### config.mk
export PLATFORM = ihp-sg13g2
export DESIGN_NAME = hazard_detection_unit
export DESIGN_NICKNAME = d
export VERILOG_FILES = /design/src/rtl/hazard_detection_unit.sv
export SDC_FILE = /design/constraint.sdc
export NUM_CORES = 1
export LEC_CHECK = 0
export BUFFER_PORTS_ARGS = -buffer_cell sg13g2_buf_2
export CAP_MARGIN = 5
export CORE_MARGIN = 30
export CORE_UTILIZATION = 45
export CTS_CLUSTER_DIAMETER = 100
export CTS_CLUSTER_SIZE = 5
export DETAILED_ROUTE_END_ITERATION = 12
export GPL_TIMING_DRIVEN = 0
export PLACE_DENSITY = 0.73
export SLEW_MARGIN = 20
export SYNTH_ARGS = -nofsm -noshare
export SYNTH_HDL_FRONTEND = slang
export SYNTH_SLANG_ARGS = --single-unit
export TNS_END_PERCENT = 1
### constraint.sdc
create_clock -name clk -period 1.35 [get_ports clk]
set_clock_uncertainty 0.1 [all_clocks]
set_input_delay 0.2025 -clock clk [delete_from_list [all_inputs] [get_ports clk]]
set_output_delay 0.2025 -clock clk [all_outputs]
set_load 0.01 [all_outputs]
### src/rtl/hazard_detection_unit.sv
// Pipeline hazard detection: load-use and HI/LO-busy stalls, taken-branch flush,
// a multi-cycle mult/div occupancy tracker and a saturating stall counter.
module hazard_detection_unit #(
    parameter int unsigned MD_LATENCY = 4
) (
    input  logic        clk,
    input  logic        reset,
    input  logic        ID_EX_MemRead,
    input  logic [4:0]  ID_EX_RegisterRt,
    input  logic        ID_EX_MultDiv,
    input  logic [4:0]  IF_ID_RegisterRs,
    input  logic [4:0]  IF_ID_RegisterRt,
    input  logic        IF_ID_UsesRt,
    input  logic        IF_ID_UsesHiLo,
    input  logic        BranchTaken,
    output logic        PCWrite,
    output logic        IF_ID_Write,
    output logic        IF_ID_Flush,
    output logic        ID_EX_Bubble,
    output logic        md_busy,
    output logic [15:0] stall_count
);

    typedef enum logic {
        RUN     = 1'b0,
        MD_BUSY = 1'b1
    } state_e;

    localparam logic [3:0] MD_LOAD = 4'(MD_LATENCY - 1);

    state_e      state_q, state_d;
    logic [3:0]  md_cnt_q, md_cnt_d;
    logic [15:0] stall_count_q, stall_count_d;

    logic load_use;
    logic hilo_hazard;
    logic stall;

    always_comb begin
        load_use    = ID_EX_MemRead && (ID_EX_RegisterRt != 5'd0) &&
                      ((ID_EX_RegisterRt == IF_ID_RegisterRs) ||
                       (IF_ID_UsesRt && (ID_EX_RegisterRt == IF_ID_RegisterRt)));
        hilo_hazard = (state_q == MD_BUSY) && IF_ID_UsesHiLo;
        stall       = (load_use || hilo_hazard) && !BranchTaken;
    end

    always_comb begin
        state_d       = state_q;
        md_cnt_d      = md_cnt_q;
        stall_count_d = stall_count_q;
        PCWrite       = 1'b1;
        IF_ID_Write   = 1'b1;
        IF_ID_Flush   = 1'b0;
        ID_EX_Bubble  = 1'b0;

        // A mult/div paired with a taken branch is older than the branch, so it still occupies the unit.
        case (state_q)
            RUN: begin
                if (ID_EX_MultDiv) begin
                    state_d  = MD_BUSY;
                    md_cnt_d = MD_LOAD;
                end
            end
            MD_BUSY: begin
                md_cnt_d = md_cnt_q - 4'd1;
                if (md_cnt_q == 4'd1) begin
                    state_d  = RUN;
                    md_cnt_d = 4'd0;
                end
            end
            default: begin
                state_d  = RUN;
                md_cnt_d = 4'd0;
            end
        endcase

        if (stall && (stall_count_q != 16'hFFFF)) begin
            stall_count_d = stall_count_q + 16'd1;
        end

        if (!reset) begin
            if (BranchTaken) begin
                IF_ID_Flush  = 1'b1;
                ID_EX_Bubble = 1'b1;
            end else if (stall) begin
                PCWrite      = 1'b0;
                IF_ID_Write  = 1'b0;
                ID_EX_Bubble = 1'b1;
            end
        end
    end

    always_ff @(posedge clk) begin
        if (reset) begin
            state_q       <= RUN;
            md_cnt_q      <= 4'd0;
            stall_count_q <= 16'd0;
        end else begin
            state_q       <= state_d;
            md_cnt_q      <= md_cnt_d;
            stall_count_q <= stall_count_d;
        end
    end

    assign md_busy     = (state_q == MD_BUSY);
    assign stall_count = stall_count_q;

endmodule

==> results of run 1 <==
-- registers in the layout, summed over array words and instances (netlist names) --
| signal | flops |
|---|---|
| md_busy | 1 |
| md_cnt_q | 4 |
| stall_count | 16 |
-- synthesized netlist by cell type --
library cell | count | area share
dfrbpq_1 | 21 | 0.42
a21oi_1 | 13 | 0.048
nand3_1 | 13 | 0.048
nor2_1 | 13 | 0.038
nor3_1 | 12 | 0.044
inv_1 | 10 | 0.022
xor2_1 | 9 | 0.053
nand4_1 | 8 | 0.035
a21o_1 | 7 | 0.036
mux2_1 | 6 | 0.044
nor2b_1 | 6 | 0.022
buf_1 | 5 | 0.015
and4_1 | 4 | 0.023
nand2b_1 | 4 | 0.015
o21ai_1 | 4 | 0.015
and2_1 | 3 | 0.011
a21oi_2 | 2 | 0.012
buf_8 | 2 | 0.019
nand2_1 | 2 | 0.0059
nor4_1 | 2 | 0.0088
nor4_2 | 2 | 0.018
a22oi_1 | 1 | 0.0044
and3_1 | 1 | 0.0051
buf_2 | 1 | 0.0037
nand2b_2 | 1 | 0.0059
nand3b_1 | 1 | 0.0051
nor2_2 | 1 | 0.0044
nor2b_2 | 1 | 0.0051
or2_1 | 1 | 0.0037
or4_1 | 1 | 0.0059
tiehi | 1 | 0.0029
xnor2_1 | 1 | 0.0059
-- layout by cell type, fill, tap and decap left out --
cell type / instances
dfrbpq_2: 8
and4_1: 4
a22oi_1: 1
nor2_1: 12
or4_1: 1
nand2_1: 2
dfrbpq_1: 13
buf_4: 8
nor4_2: 2
inv_1: 13
a21oi_1: 11
a21o_1: 7
and3_1: 1
nor2b_2: 1
or2_1: 1
nor3_1: 12
buf_8: 4
nor4_1: 2
buf_2: 40
buf_16: 3
nor2_2: 2
and2_1: 3
xnor2_1: 1
buf_1: 13
nand3b_1: 1
o21ai_1: 4
nand4_1: 8
nand2b_2: 1
nand2b_1: 4
nor2b_1: 6
a21oi_2: 4
nand3_1: 13
xor2_1: 9
tiehi: 21
mux2_1: 6
-- final timing paths --
path / end / slack (ps)
setup / recovery: ID_EX_Bubble / -150
hold / removal: stall_count[1]$_SDFFE_PP0P_ / 140
setup reg to reg: stall_count[15]$_SDFFE_PP0P_ / -100
hold reg to reg: md_cnt_q[3]$_SDFFE_PP0P_ / 210
-- kinds of logic after synthesis --
group / count (synthesis)
compound gates: 27
buf+inv: 18
xor+xnor: 10
mux: 6
flops: 21
other cells: 1
simple gates: 76
-- metal layers --
metal	track usage	wire, um	up-vias
Metal5	0	0	-
Metal4	0.002302	171	0
Metal3	0.07361	2726	31
Metal2	0.1092	3211	610
Metal1	-	-	724
-- worst max-delay path, cell delays in order --
cell and delay [ps]:
buf_2 80, xor2_1 100, nor3_1 140, a22oi_1 120
buf_1 90, buf_1 60, buf_1 60, buf_1 70
nor2_2 50, a21oi_2 40, a21oi_2 70, buf_2 100
-- report_power, final --
group | total [mW] | internal [mW] | switching (mW)
sequential | 0.868 | 0.858 | 0.0100
combinational | 0.162 | 0.0870 | 0.0753
clock | 0.286 | 0.143 | 0.143
total | 1.32 | 1.09 | 0.228
-- per-stage QoR --
stage / setup slack, ps / setup TNS [ps] / std cells
after floorplan: 3.077 / 0 / 179
after global placement: -217.2 / -1645 / 221
after detailed placement: -432.3 / -3764 / 227
after CTS: -188.1 / -1074 / 243
after global routing: -215.4 / -2746 / 242
final: -145.6 / -1548 / 242
-- area by class of cell --
cell class                 count  area (um^2)
buffer                         8        97.98
clock buffer                   5        72.58
clock inverter                 3        16.33
fill                         286         1901
inverter                      10        54.43
multi-input combinational    119         1303
sequential                    21         1043
tie                           21        152.4
timing repair buffer          55        633.2
-- what timing repair did --
| item | 4_1_cts | 5_1_grt |
|---|---|---|
| pin swaps | 15 | 8 |
| resized for setup | 19 | 13 |
| setup buffers | 9 | 1 |
| endpoints found under the setup margin | 19 | 19 |
==> key figures, run 1 <==
Logic synthesis
  – Mux cell area share after synthesis: 0.04405
  – Simple-Gate Fraction of Synth Area: 0.3040
  – Synthesized area per cell: 15.54 um^2
  – Syn Inst Count: 159
  – Post-synth cell types: 32
  – XOR/XNOR Fraction of Synth Area: 0.05874
  – Synthesis-stage register bit count: 21
  – Complex-gate fraction of the synthesized area: 0.1145
  – Synth Cell Area: 0.002471 mm^2
  – Main combinational cell family by area after synthesis: simple AND/OR/NAND/NOR gates
  – Seq/Total Area, Yosys: 0.4163
  – Synth warn: 1

Floorplan
  – Tap cells: 0
  – Num rows: 19
  – Die H: 134.1 um
  – Area of the core: 0.005274 mm^2
  – IO Count: 43
  – Die X: 134.1 um
  – Initial Util: 0.4685
  – Die ar.: 0.01798 mm^2

GRT
  – GR Overflow Total: 0
  – Vias in the first global route: 1361
  – Global-route wire length before repair: 9.021 mm
  – Initial antenna violation count: 0
  – Largest net degree at the start of global routing: 9
  – Global Route Usage Sum: 0.04524

Clock tree
  – Root buffer cell: buf_4
  – Clock Sinks: 21
  – Worst-path clk slew: 50 ps
  – Clock Path Buffers: 2
  – Post-cts hold buffer count: 0
  – Clk Latency, worst-skew pair: 190 ps
  – Max H-tree Level: 2
  – CTS tree: built
  – CTS Buf Count: 5

Cells and area
  – Number of nets in the layout: 263
  – Fraction of layout cells with a size suffix above 1: 0.3017
  – Util after Layout: 0.6395
  – Ant diodes: 0
  – Design area: 0.003373 mm^2
  – Area Overhead vs Synth: 36.49%

STA
  – RSZ-0062 raised after global routing: true
  – Fmax: 668.6 MHz
  – Max-fanout violation count: 0
  – Slew at the pin with the worst max-slew slack: 245.9 ps
  – Fin Hold WS: 143.6 ps
  – Fin crit period: 1496 ps
  – Final setup vio count: 16
  – Pins Over Slew Limit: 0
  – Final hold vios: 0
  – Slew headroom: 0.9019
  – Final setup margin: -145.6 ps
  – Final Cycle Share: 1.108

Worst hold path
  – Hold Crit Depth: 3
  – HP Start: reset
  – Min-Delay Path Class: input pin to flip-flop

Drt
  – Pre-antenna DRT Iters: 4
  – Vias: 1365
  – Antenna viol nets, final: 0
  – Detailed-route DRC error count: 0
  – Post-Route WL: 6.109 mm
  – Drt first-iter violations: 82
  – Drt wl/cell: 25.24 um
  – DR vias/cell: 5.640

Power
  – Design Power: 1.317 mW
  – Power per cell area: 390.4 mW/mm^2
  – Pleak: 137.8 nW
  – Max VDD drop: 11380 uV

Critical path
  – CP max FO: 3
  – Worst Path Arrival: 1190 ps
  – Startpoint Class: input pin
  – Critical path class: input pin to output port
  – CP Launch Point: ID_EX_RegisterRt[1]
  – Crit. End Element: output port
  – Critical Path RT: 1050 ps
  – Worst r2r src: md_busy$_SDFF_PP0_
  – Reg2reg path depth: 11

Run
  – Number of max-cap violations: 0

Place
  – Placed inst area: 0.003041 mm^2
  – Detailed Place HPWL: 4.551 mm
  – Number of port buffers: 42
  – GPL Wtd Cong: 0.5712

Outcome
  – Violated checks: negative setup slack
  – Status: finished with violations
Note: power is estimated with default switching activity, not from simulation.
==> run 2: changes to the inputs <==
--- a/config.mk
+++ b/config.mk
@@ -13,9 +13,9 @@
 export CTS_CLUSTER_SIZE = 5
 export DETAILED_ROUTE_END_ITERATION = 12
 export GPL_TIMING_DRIVEN = 0
-export PLACE_DENSITY = 0.73
+export PLACE_DENSITY = 0.7
 export SLEW_MARGIN = 20
 export SYNTH_ARGS = -nofsm -noshare
 export SYNTH_HDL_FRONTEND = slang
 export SYNTH_SLANG_ARGS = --single-unit
-export TNS_END_PERCENT = 1
+export TNS_END_PERCENT = 100
==> constraint.sdc (replaced) <==
create_clock -name clk -period 1.8 [get_ports clk]
set_clock_uncertainty 0.1 [all_clocks]
set_input_delay 0.27 -clock clk [delete_from_list [all_inputs] [get_ports clk]]
set_output_delay 0.27 -clock clk [all_outputs]
set_load 0.01 [all_outputs]
==> run 2 against run 1 <==
  * The run now ends clean
  * First-iteration DRC count grew 23%
  * Register-to-register slack gained 370 ps
  * Utilization shrank 3.9 points
  * Final area shrank 6.1%
==> key figures, run 2 (same netlist as run 1, synthesis figures left out) <==
Place
  – Placed inst area: 0.003041 mm^2
  – Detailed Place HPWL: 4.689 mm
  – GPL Wtd Cong: 0.5614
  – Number of port buffers: 42

STA
  – Pins Over Slew Limit: 0
  – Fmax: 591.4 MHz
  – Slew at the pin with the worst max-slew slack: 272.4 ps
  – Max-fanout violation count: 0
  – Final hold vios: 0
  – Final setup vio count: 0
  – Slew headroom: 0.8914
  – Final Cycle Share: 0.9395
  – RSZ-0062 raised after global routing: false
  – Fin crit period: 1691 ps

GRT
  – GR Overflow Total: 0
  – Initial antenna violation count: 0
  – Global Route Usage Sum: 0.04496
  – Largest net degree at the start of global routing: 9
  – Vias in the first global route: 1392
  – Global-route wire length before repair: 8.884 mm

Drt
  – Pre-antenna DRT Iters: 4
  – Routed Metal2 length: 2.976 mm
  – Drt wl/cell: 23.88 um
  – Antenna viol nets, final: 0
  – Post-Route WL: 5.660 mm
  – DR vias/cell: 5.447
  – Drt first-iter violations: 101
  – WL Metal3: 2.589 mm
  – Total length of routed Metal4 wires: 95 um
  – Vias: 1291
  – Detailed-route DRC error count: 0

Critical path
  – Critical path class: input pin to output port
  – Critical Path RT: 1430 ps
  – Worst r2r src: md_busy$_SDFF_PP0_
  – Worst Path Arrival: 1320 ps
  – Worst R2R End: stall_count[15]$_SDFFE_PP0P_
  – CP Capture Point: PCWrite
  – Crit. End Element: output port
  – Reg2reg path depth: 10
  – Register-to-register setup slack: 270 ps
  – CP Launch Point: ID_EX_RegisterRt[2]
  – Startpoint Class: input pin
  – CP max FO: 8

Clock tree
  – CTS Buf Count: 5
  – Clock Sinks: 21
  – CTS tree: built
  – Clock Path Buffers: 2
  – Root buffer cell: buf_4
  – Max H-tree Level: 2
  – Clk Latency, worst-skew pair: 190 ps
  – Worst-path clk slew: 40 ps

Cells and area
  – Fraction of layout cells with a size suffix above 1: 0.2489
  – Most frequent cells in the layout: 43 x buf_2, 21 x dfrbpq_1, 21 x tiehi
  – Design area: 0.003168 mm^2
  – Most common cell after layout, fill and taps aside: buf_2
  – Max reg flops: 16
  – Area Overhead vs Synth: 28.19%
  – Ant diodes: 0
  – Number of nets in the layout: 258
  – Util after Layout: 0.6006
  – Fill count: 296

Floorplan
  – Die H: 134.1 um
  – Tap cells: 0
  – Initial Util: 0.4685
  – Num rows: 19
  – Die ar.: 0.01798 mm^2
  – Die X: 134.1 um
  – IO Count: 43
  – Area of the core: 0.005274 mm^2

Worst hold path
  – Min-Delay Path Class: input pin to flip-flop

Power
  – Max VDD drop: 1892 uV
  – Power per cell area: 306.7 mW/mm^2
  – Pleak: 145.3 nW
  – Design Power: 0.9717 mW

Outcome
  – Status: finished, final reports clean

Run
  – Number of max-cap violations: 0
## run 2: cell type report
class / count / area (um^2) / area share
clock buffer: 5 / 72.58 / 0.02291
clock inverter: 3 / 16.33 / 0.005155
sequential: 21 / 1029 / 0.3247
multi-input combinational: 119 / 1288 / 0.4066
inverter: 10 / 54.43 / 0.01718
buffer: 8 / 97.98 / 0.03093
tie: 21 / 152.4 / 0.04811
timing repair buffer: 50 / 457.2 / 0.1443
## run 2: timing repair
action                                  4_1_cts  5_1_grt
hold buffers                                  0        0
endpoints found under the setup margin        2        3
pin swaps                                     0        3
setup buffers                                 1        1
gates resized for setup                       2        3
## run 2: worst min path at each step
stage                                        start                  endpoint  cells past startpoint
final                                ID_EX_MultDiv  md_cnt_q[0]$_SDFFE_PP0P_                      3
after global routing                 ID_EX_MultDiv  md_cnt_q[0]$_SDFFE_PP0P_                      3
after CTS                            ID_EX_MultDiv  md_cnt_q[0]$_SDFFE_PP0P_                      3
after detailed placement  md_cnt_q[3]$_SDFFE_PP0P_  md_cnt_q[3]$_SDFFE_PP0P_                      2
after global placement    md_cnt_q[3]$_SDFFE_PP0P_  md_cnt_q[3]$_SDFFE_PP0P_                      2
after floorplan           md_cnt_q[3]$_SDFFE_PP0P_  md_cnt_q[3]$_SDFFE_PP0P_                      2
## run 2: stage by stage
| stage | hold WS (ps) | TNS, ps | setup slack [ps] | std cells |
|---|---|---|---|---|
| after floorplan | 180.7 | 0 | 318.1 | 179 |
| after global placement | 197.3 | 0 | 101.4 | 221 |
| after detailed placement | 215.1 | -199.0 | -128.6 | 227 |
| after CTS | 193.9 | 0 | 14.47 | 236 |
| after global routing | 196.2 | 0 | 7.111 | 237 |
| final | 201.1 | 0 | 109.0 | 237 |
## run 2: worst max-delay path: stages
cell	delay (ps)
buf_2	80
xor2_1	110
nor4_2	150
a22oi_1	90
o21ai_1	110
buf_4	120
buf_8	70
buf_8	70
nand2b_1	80
buf_1	80
buf_2	90
## run 2: power by group
group,internal [mW],switching (mW)
Clock,0.108,0.114
Combinational,0.0491,0.0511
Sequential,0.642,0.00719
Total,0.799,0.173
## run 2: metal layers
layer / track usage / vias to the layer above / part of all wire
Metal5: 0 / - / 0
Metal4: 0 / 0 / 0.017
Metal3: 0.07440 / 18 / 0.46
Metal2: 0.1092 / 561 / 0.53
Metal1: - / 712 / -
